===== src/rtl/pipe_stall_ctrl_if.sv =====
// Control bundle between the stall/flush sequencer and the pipeline:
// hazard and memory-wait inputs, per-stage enables and debug counters.
interface pipe_stall_ctrl_if #(
    parameter int CNT_W = 16
);
    logic             Hazard;
    logic             BranchTaken;
    logic             ImemBusy;
    logic             DmemBusy;
    logic             PCWrite;
    logic             IF_IDWrite;
    logic             IF_IDFlush;
    logic             ID_EXFlush;
    logic             EX_MEMWrite;
    logic             MEM_WBWrite;
    logic [CNT_W-1:0] StallCnt;
    logic [CNT_W-1:0] FlushCnt;

    // The pipeline side raises events and consumes the stage controls
    modport master (
        output Hazard, BranchTaken, ImemBusy, DmemBusy,
        input  PCWrite, IF_IDWrite, IF_IDFlush, ID_EXFlush,
        input  EX_MEMWrite, MEM_WBWrite, StallCnt, FlushCnt
    );

    modport slave (
        input  Hazard, BranchTaken, ImemBusy, DmemBusy,
        output PCWrite, IF_IDWrite, IF_IDFlush, ID_EXFlush,
        output EX_MEMWrite, MEM_WBWrite, StallCnt, FlushCnt
    );
endinterface


===== src/rtl/pipe_stall_ctrl.sv =====
// Stall/flush sequencer for the 5-stage pipeline: merges load-use, redirect
// and memory-wait events into per-stage controls, with saturating counters.
module pipe_stall_ctrl #(
    parameter int CNT_W = 16
) (
    input logic                 CLK,
    input logic                 RST_N,
    pipe_stall_ctrl_if.slave    bus
);
    typedef enum logic {
        RUN    = 1'b0,
        SQUASH = 1'b1
    } state_t;

    localparam logic [CNT_W-1:0] CNT_ONE = {{(CNT_W-1){1'b0}}, 1'b1};
    localparam logic [CNT_W-1:0] CNT_MAX = {CNT_W{1'b1}};

    state_t           state;
    state_t           state_next;
    logic             pc_write;
    logic             if_id_write;
    logic             if_id_flush;
    logic             id_ex_flush;
    logic             ex_mem_write;
    logic             mem_wb_write;
    logic [CNT_W-1:0] stall_cnt;
    logic [CNT_W-1:0] flush_cnt;

    // Priority decode: memory freeze, redirect, load-use bubble, fetch wait,
    // then the deferred discard of a fetch that was in flight at a redirect.
    always_comb begin
        pc_write     = 1'b1;
        if_id_write  = 1'b1;
        if_id_flush  = 1'b0;
        id_ex_flush  = 1'b0;
        ex_mem_write = 1'b1;
        mem_wb_write = 1'b1;
        state_next   = state;
        if (!RST_N) begin
            pc_write     = 1'b0;
            if_id_write  = 1'b0;
            if_id_flush  = 1'b1;
            id_ex_flush  = 1'b1;
            ex_mem_write = 1'b0;
            mem_wb_write = 1'b0;
            state_next   = RUN;
        end else if (bus.DmemBusy) begin
            pc_write     = 1'b0;
            if_id_write  = 1'b0;
            ex_mem_write = 1'b0;
            mem_wb_write = 1'b0;
        end else if (bus.BranchTaken) begin
            if_id_flush = 1'b1;
            id_ex_flush = 1'b1;
            state_next  = bus.ImemBusy ? SQUASH : RUN;
        end else if (bus.Hazard) begin
            pc_write    = 1'b0;
            if_id_write = 1'b0;
            id_ex_flush = 1'b1;
        end else if (bus.ImemBusy) begin
            pc_write    = 1'b0;
            if_id_flush = 1'b1;
        end else if (state == SQUASH) begin
            if_id_flush = 1'b1;
            state_next  = RUN;
        end
    end

    // Counters see the decoded controls of the same cycle and stop at all-ones
    always_ff @(posedge CLK) begin
        if (!RST_N) begin
            state     <= RUN;
            stall_cnt <= '0;
            flush_cnt <= '0;
        end else begin
            state <= state_next;
            if (!pc_write && stall_cnt != CNT_MAX) begin
                stall_cnt <= stall_cnt + CNT_ONE;
            end
            if ((if_id_flush || id_ex_flush) && flush_cnt != CNT_MAX) begin
                flush_cnt <= flush_cnt + CNT_ONE;
            end
        end
    end

    assign bus.PCWrite     = pc_write;
    assign bus.IF_IDWrite  = if_id_write;
    assign bus.IF_IDFlush  = if_id_flush;
    assign bus.ID_EXFlush  = id_ex_flush;
    assign bus.EX_MEMWrite = ex_mem_write;
    assign bus.MEM_WBWrite = mem_wb_write;
    assign bus.StallCnt    = stall_cnt;
    assign bus.FlushCnt    = flush_cnt;

    // A held IF/ID must not also be flushed, and the PC never runs ahead of IF/ID
    a_hold_no_flush: assert property (@(posedge CLK) disable iff (!RST_N)
        !if_id_write |-> !if_id_flush);
    a_pc_needs_ifid: assert property (@(posedge CLK) disable iff (!RST_N)
        pc_write |-> if_id_write);
endmodule


===== src/flat_wrapper.sv =====
// flat-port wrapper written by rule: the top's interface ports become plain ports
module pipe_stall_ctrl_flat 
#(
    parameter int CNT_W = 16
)
  (CLK, RST_N, bus_Hazard, bus_BranchTaken, bus_ImemBusy, bus_DmemBusy, bus_PCWrite, bus_IF_IDWrite, bus_IF_IDFlush, bus_ID_EXFlush, bus_EX_MEMWrite, bus_MEM_WBWrite, bus_StallCnt, bus_FlushCnt);
  pipe_stall_ctrl_if #(.CNT_W(CNT_W)) bus_i ();
  input logic CLK;
  input logic RST_N;
  input wire logic [$bits(bus_i.Hazard)-1:0] bus_Hazard;
  input wire logic [$bits(bus_i.BranchTaken)-1:0] bus_BranchTaken;
  input wire logic [$bits(bus_i.ImemBusy)-1:0] bus_ImemBusy;
  input wire logic [$bits(bus_i.DmemBusy)-1:0] bus_DmemBusy;
  output wire logic [$bits(bus_i.PCWrite)-1:0] bus_PCWrite;
  output wire logic [$bits(bus_i.IF_IDWrite)-1:0] bus_IF_IDWrite;
  output wire logic [$bits(bus_i.IF_IDFlush)-1:0] bus_IF_IDFlush;
  output wire logic [$bits(bus_i.ID_EXFlush)-1:0] bus_ID_EXFlush;
  output wire logic [$bits(bus_i.EX_MEMWrite)-1:0] bus_EX_MEMWrite;
  output wire logic [$bits(bus_i.MEM_WBWrite)-1:0] bus_MEM_WBWrite;
  output wire logic [$bits(bus_i.StallCnt)-1:0] bus_StallCnt;
  output wire logic [$bits(bus_i.FlushCnt)-1:0] bus_FlushCnt;
  assign bus_i.Hazard = bus_Hazard;
  assign bus_i.BranchTaken = bus_BranchTaken;
  assign bus_i.ImemBusy = bus_ImemBusy;
  assign bus_i.DmemBusy = bus_DmemBusy;
  assign bus_PCWrite = bus_i.PCWrite;
  assign bus_IF_IDWrite = bus_i.IF_IDWrite;
  assign bus_IF_IDFlush = bus_i.IF_IDFlush;
  assign bus_ID_EXFlush = bus_i.ID_EXFlush;
  assign bus_EX_MEMWrite = bus_i.EX_MEMWrite;
  assign bus_MEM_WBWrite = bus_i.MEM_WBWrite;
  assign bus_StallCnt = bus_i.StallCnt;
  assign bus_FlushCnt = bus_i.FlushCnt;
  pipe_stall_ctrl #(.CNT_W(CNT_W)) u_core (.CLK(CLK), .RST_N(RST_N), .bus(bus_i));
endmodule

===== config.mk =====
export PLATFORM = ihp-sg13g2
export DESIGN_NAME = pipe_stall_ctrl_flat
export DESIGN_NICKNAME = d
export VERILOG_FILES = /design/src/rtl/pipe_stall_ctrl_if.sv /design/src/rtl/pipe_stall_ctrl.sv /design/src/flat_wrapper.sv
export SDC_FILE = /design/constraint.sdc
export NUM_CORES = 1
export LEC_CHECK = 0
export CAP_MARGIN = 20
export CORE_MARGIN = 18
export CORE_UTILIZATION = 60
export CTS_CLUSTER_SIZE = 8
export DETAILED_ROUTE_END_ITERATION = 8
export DONT_BUFFER_PORTS = 1
export PLACE_DENSITY = 0.79
export SYNTH_ARGS = -nofsm -noshare
export SYNTH_HDL_FRONTEND = slang
export SYNTH_SLANG_ARGS = --single-unit

===== constraint.sdc =====
create_clock -name CLK -period 1.4 [get_ports CLK]
set_input_delay 0.21 -clock CLK [delete_from_list [all_inputs] [get_ports CLK]]
set_output_delay 0.21 -clock CLK [all_outputs]
set_load 0.02 [all_outputs]

; Yosys cells after proc, flatten, opt, wreduce, memory -nomap -nowiden
; Cells that the tools add are included.
; Widths: inputs -> output; s select.
[totals]
reg_bits = 33
out_inout_bits = 38
inputBits = 6
n_memories = 0
latchBits = 0
ramBits = 0
romBits = 0
word_cells = 40
[classes]
n_mul = 0
n_div = 0
n_bitwise = 1
muxes = 25
eq_ne = 4
reduce_logical = 5
order_cmp = 0
shifts = 0
addsub = 2
[ops]
columns = op, n
row1 = $add 16x1->16 const B, 2
row2 = $ne 16x16->1 const B, 2
row3 = $mux 1, 25
row4 = $reduce_and 3->1, 1
row5 = $logic_and 1x1->1, 2
row6 = $ne 2x1->1 const B, 1
row7 = $ne 2x2->1 const B, 1
row8 = $logic_not 1->1, 1
row9 = $logic_or 1x1->1, 1
row10 = $not 1->1, 1

; Depth between registers and ports, before layout
; Gate-level depths: netlist of run 1.
[logic_depth]
ltp_word = 8
depth_mapped = 7
depth_no_buf = 6

; Worst setup path before layout of run 1
; OpenSTA, ideal clock, no wires.
[synth_path]
kind = reg2reg
from = reg u_core.stall_cnt[11], in the netlist u_core.bus.StallCnt[11]
to = reg u_core.stall_cnt[3], in the netlist u_core.bus.StallCnt[3]
arrival_ns = 1.060
path_slack_ns = 0.218
n_path_buf = 0
path_stages_with_launch = 6
t_required_ns = 1.278
cell_sequence = dfrbpq_1 > nand3_1 > nor4_2 > a21oi_2 > nand4_1 > mux2_1
[synth_via]
elab_chain_cells = 2
[synth_rtl]
columns = element, line
row1 = from (decl), pipe_stall_ctrl.sv:26  ; logic [CNT_W-1:0] stall_cnt;
row2 = from (signal assigned), pipe_stall_ctrl.sv:78  ; stall_cnt <= stall_cnt + CNT_ONE;
row3 = $ne 16x16->1, pipe_stall_ctrl.sv:77  ; if (!pc_write && stall_cnt != CNT_MAX) begin
row4 = $logic_and 1x1->1, pipe_stall_ctrl.sv:77
; Every way passes these cells.
; A chain may end at the register's enable or synchronous reset.

; Worst setup path after layout of run 1
[layout_path]
from = reg u_core.flush_cnt[7], in the netlist u_core.bus.FlushCnt[7]
to = reg u_core.flush_cnt[8], in the netlist u_core.bus.FlushCnt[8]
[layout_via]
elab_chain_cells = 2
[layout_rtl]
columns = element, line
row1 = from (decl), pipe_stall_ctrl.sv:27  ; logic [CNT_W-1:0] flush_cnt;
row2 = from (signal assigned), pipe_stall_ctrl.sv:81  ; flush_cnt <= flush_cnt + CNT_ONE;
row3 = "parallel branches: the longest is 2 deep, another holds $add 16x1->16", -
; Several ways; the timed one is not identified.

==> out/qor.yml, run 1 <==
cts:
  cts_buffers: 9
  root_buffer: "buf_4"
  clkTransAtPathRegs_ns: 0.04
  clockBufferDepth: 2
  cts_hold_buf: 0
  clk_latency_ns: 0.22
  cts.sinks: 33
  cts_tree: "done"
  h-tree-depth: 3
floorplan:
  die_w_um: 110
  initial_core_util_pct: 62.3
  core.rowCount: 19
  tapCellCount: 0
  coreArea_um2: 5270
  boundaryPins: 44
  die_h_um: 110
  dieArea_um2: 12100
placement:
  portBuffers: 0
  hpwl_um: 4970
  place_congestion: 0.552
  placed_cell_area_um2: 3650
  dp_slack_ns: 0.125
  placed_cells: 249
setup_path:
  max_stage_delay_ns: 0.25
  crit_type: "reg2reg"
  cp.arrival_ns: 1.39
  crit_chain: "nand4_1 > nor2_2 > nand3_1 > buf_1 > xor2_1 > nor2_1"
  cp_max_fo: 7
  reg2reg_slack_ns: 0.10
  critPathLaunchType: "flop"
  crit_buf_inv: 1
  cp_top_family: "simple AND/OR/NAND/NOR gates"
  crit_path_end_kind: "flop"
  critPathRequiredTime_ns: 1.50
  crit_path_top_delay_cell: "dfrbpq_1"
logic_synthesis:
  syn_avg_cell_area_um2: 16.6
  synth_ff_type: "dfrbpq_1"
  yosysMostFrequentCell: "dfrbpq_1"
  seq_area_frac_synth_pct: 49.2
  netlist_top_cells_count: "dfrbpq_1 (33), nor2_1 (26), o21ai_1 (13)"
  synth_area_um2: 3290
  synth_largest_area_cell: "dfrbpq_1"
  ys_types: 36
  yosys_warnings: 1
  syn_inst: 198
  synth.top_cell.area_share_pct: 49.2
  synth.area.top_cells: "dfrbpq_1 (49%), nor2_1 (5.7%), nand4_1 (3.6%)"
  ys_ff_latch: 33
timing:
  min_period_ns: 1.30
  tightest_slew_ns: 0.317
  finalHoldViolCount: 0
  finClkSkew_ns: 0.00397
  finalSetupViolations: 0
  setup_tns_ns: 0
  maxSlewViolCount: 0
  layout_setup_ws_ns: 0.103
  fmax_mhz: 771
  post-route-period-util_pct: 92.7
  drv_fanout: 0
  rsz0062_at_grt: "false"
  slew_headroom_pct: 87.3
detailed_routing:
  first_pass_iters: 4
  drc: 0
  viasPerCell: 5.89
  routedWlPerCell_um: 22.9
  detail-route-antenna-nets: 0
  wirelength_um: 6140
  num_vias: 1579
  drtIter0Drc: 103
global_route:
  grt_pass1_wl_um: 9780
  overflow: 0
  grt_pass1_vias: 1552
  grt.total_usage_pct: 7.42
  grt_max_degree: 20
  antenna_found_initial: 0
layout:
  area_growth_pct: 16.8
  stdcell_count: 268
  seq_area_um2: 1620
  fin_nets: 269
  fin_area_um2: 3840
  fill_cells: 248
  layout-drive-gt1-share_pct: 7.46
  diodes: 0
  multi_input_area_um2: 1570
worst_hold_path:
  hp-class: "in2reg"
job:
  drv_cap: 0
pwr:
  cellPowerDensity_nw_per_um2: 489
  max-vdd-ir-drop_v: 0.00414
  power_leakage_uw: 0.104
run_status:
  outcome: "completed"
==> cell type report <==
cell class | instances | area share (%)
clock buffer | 9 | 3.40
multi-input combinational | 150 | 40.8
timing repair buffer | 27 | 5.10
inverter | 9 | 1.37
sequential | 33 | 42.1
tie | 33 | 6.24
clock inverter | 7 | 0.992
==> repair_timing <==
item                       in CTS  in global routing
resized for setup               0                  0
setup buffers                   0                  3
hold endpoints to repair        0                  0
setup endpoints to repair       0                  1
==> cells by family after synthesis <==
family	Yosys count	synth area share [%]
buffers and inverters	14	2.93
xor gates and xnor gates	14	6.18
DFF	33	49.2
AOI/OAI and AO/OA	26	7.67
other	1	0.221
muxes	5	2.76
and+or+nand+nor	105	31.0
==> flip-flops by register name, indices dropped and copies added, names as in the netlist <==
signal	flops
u_core.bus.FlushCnt	16
u_core.bus.StallCnt	16
u_core.state	1
==> per-stage QoR <==
| stage | power, uW | utilization [%] | hold WS (ns) |
|---|---|---|---|
| CTS | 1880 | 72.4 | 0.0771 |
| global route | 1940 | 72.8 | 0.0610 |
| global placement | 1410 | 69.2 | 0.310 |
| floorplan | 1390 | - | 0.309 |
| finish | 1880 | 72.8 | 0.0759 |
| detailed placement | 1410 | 69.2 | 0.312 |
==> worst paths after layout <==
path                                             start                      end  cells past startpoint
worst min-delay path                             RST_N  u_core.bus.FlushCnt[10]                      1
worst min register to register            u_core.state             u_core.state                      2
worst max register to register  u_core.bus.FlushCnt[7]   u_core.bus.FlushCnt[8]                      6
worst max-delay path            u_core.bus.FlushCnt[7]   u_core.bus.FlushCnt[8]                      6
==> worst register-to-register path, delay by kind of cell, from the launching register on <==
kind,cells,stage delay (ns)
simple gates,4,0.69
xor+xnor,1,0.10
flops,1,0.25
buf+inv,1,0.14
==> where the power goes <==
group          internal, uW  switching (uW)  total, uW
clock network           250             230        480
registers              1300            5.20       1300
logic                  27.9            68.1       96.0
==> cell usage in the layout (no fill, tap or decap), drive strengths merged, types with 4 or more instances in the layout <==
cell type,count
xnor2,7
mux2,5
nand2,12
nor2,27
tiehi,33
inv,16
dfrbpq,33
xor2,7
nor4,6
nand3,6
nor3,6
nand2b,4
o21ai,13
a21oi,10
nand4,11
buf,36
nor2b,4
and4,6
and2,12
==> layer usage <==
metal	GRT usage [%]	wire length, um	vias up
Metal3	11.2	2740	26
Metal4	0	95	0
Metal2	19.7	3310	726
Metal1	-	-	827
Metal5	0	0	-
No activity file was read; power rests on OpenSTA's default activity.
==> run 2, diff against run 1 <==
--- a/config.mk
+++ b/config.mk
@@ -11,7 +11,7 @@
 export CTS_CLUSTER_SIZE = 8
 export DETAILED_ROUTE_END_ITERATION = 8
 export DONT_BUFFER_PORTS = 1
-export PLACE_DENSITY = 0.79
+export PLACE_DENSITY = 0.85
 export SYNTH_ARGS = -nofsm -noshare
 export SYNTH_HDL_FRONTEND = slang
 export SYNTH_SLANG_ARGS = --single-unit
==> run 2 against run 1 <==
  * Core utilization decreased by 0.14 points
  * Clock skew barely moved
  * Global-route usage down 0.29 points
  * Sequential power about the same
  * Critical path type unchanged
  * Largest cell class unchanged
  * Largest power group unchanged
==> out/qor.yml, run 2 (same netlist as run 1, synthesis figures left out) <==
cts:
  h-tree-depth: 3
  cts_tree: "done"
  postCtsSetupBuffers: 0
  cts.sinks: 33
  root_buffer: "buf_4"
  clk_latency_ns: 0.22
  cts_buffers: 9
  clockBufferDepth: 2
  clkTransAtPathRegs_ns: 0.04
  cts_hold_buf: 0
  post_cts_resized: 0
global_route:
  grt_pass1_vias: 1548
  grt_most_used_layer: "Metal2"
  grt_util_metal3_pct: 11.1
  grtUsagemetal4_pct: 0.401
  grt.total_usage_pct: 7.13
  grt_pass1_wl_um: 9370
  grt_max_degree: 20
  antenna_found_initial: 0
  overflow: 0
  use_metal2_pct: 18.1
detailed_routing:
  drc: 0
  detail-route-antenna-nets: 0
  routedWlPerCell_um: 22.0
  wl_metal3_um: 2480
  metal2_length_um: 3120
  wirelength_um: 5860
  first_pass_iters: 4
  wl_metal4_um: 262
  viasPerCell: 5.78
  drtIter0Drc: 70
  num_vias: 1543
pwr:
  power.switching_uw: 305
  p_seq_share_pct: 69.3
  swShare_pct: 16.2
  power_leakage_uw: 0.106
  power_frac_comb_pct: 5.1
  clock_power_share_pct: 25.6
  cellPowerDensity_nw_per_um2: 490
  max-vdd-ir-drop_v: 0.00383
  p_int_uw: 1570
setup_path:
  critPathRequiredTime_ns: 1.48
  crit_path_end_kind: "flop"
  crit_start: "u_core.bus.FlushCnt[11]"
  crit_type: "reg2reg"
  r2r-start: "u_core.bus.FlushCnt[11]"
  cp.arrival_ns: 1.29
  critPathLaunchType: "flop"
  cp_max_fo: 4
floorplan:
  coreArea_um2: 5270
  initial_core_util_pct: 62.3
  core.rowCount: 19
  die_w_um: 110
  tapCellCount: 0
  die_h_um: 110
  boundaryPins: 44
  dieArea_um2: 12100
timing:
  layout_setup_ws_ns: 0.190
  fmax_mhz: 826
  post-route-period-util_pct: 86.4
  maxSlewViolCount: 0
  tightest_slew_ns: 0.277
  min_period_ns: 1.21
  hold_slack_ns: 0.0755
  slew_headroom_pct: 88.9
  finClkSkew_ns: 0.00348
  finalHoldViolCount: 0
  finalSetupViolations: 0
  setup_tns_ns: 0
  drv_fanout: 0
  rsz0062_at_grt: "false"
placement:
  placed_cells: 251
  hpwl_um: 4430
  portBuffers: 0
  dp_slack_ns: 0.239
  place_congestion: 0.531
layout:
  fin_nets: 268
  diodes: 0
  area_growth_pct: 16.6
  layout-drive-gt1-share_pct: 7.49
  fin_util_pct: 72.7
  layout_common_cells: "dfrbpq_1 (33), tiehi (33), nor2_1 (26), buf_1 (26), inv_1 (14)"
  fill_cells: 245
  stdcell_count: 267
worst_hold_path:
  hold_start: "RST_N"
  hp-class: "in2reg"
job:
  drv_cap: 0
run_status:
  outcome: "completed"
run 2: cell count changes in the layout (fill, tap and decap cells not counted):
cell	delta
buf_1	-1
run 2: power by group through the flow:
| stage | clock (uW) | sequential (uW) | combinational, uW |
|---|---|---|---|
| 2_1_floorplan | 0 | 1330 | 61.1 |
| 3_3_place_gp | 0 | 1320 | 93.0 |
| 3_5_place_dp | 0 | 1320 | 95.1 |
| 4_1_cts | 494 | 1300 | 95.4 |
| 5_1_grt | 536 | 1300 | 110 |
| 6_report | 482 | 1300 | 95.9 |
run 2: worst paths after layout:
kind                                                end  slack [ns]  cells past startpoint
worst max-delay path             u_core.bus.FlushCnt[5]        0.19                      5
worst min-delay path            u_core.bus.StallCnt[14]        0.08                      1
worst max register to register   u_core.bus.FlushCnt[5]        0.19                      5
worst min register to register             u_core.state        0.35                      2
run 2: metrics by stage:
step | total power, uW | area (um^2)
4_1_cts | 1890 | 3830
5_1_grt | 1950 | 3830
2_1_floorplan | 1390 | 3520
6_report | 1880 | 3830
3_3_place_gp | 1410 | 3660
3_5_place_dp | 1410 | 3660
run 2: area by class of cell:
type	instances	area (um^2)	area share, %
tie	33	240	6.25
sequential	33	1620	42.2
clock inverter	7	38.1	0.994
multi-input combinational	150	1570	40.9
inverter	9	52.6	1.37
timing repair buffer	26	189	4.92
clock buffer	9	131	3.41
run 2: per-layer routing:
metal	part of all wire [%]	vias up
Metal5	0.051	-
Metal4	4.5	2
Metal3	42	48
Metal2	53	673
Metal1	-	820
run 2: worst max-delay path, stage by stage, from the launching register on:
cell,delay (ns)
dfrbpq_1,0.26
and4_1,0.23
and4_1,0.21
nor2b_1,0.14
nor3_1,0.09
o21ai_1,0.13
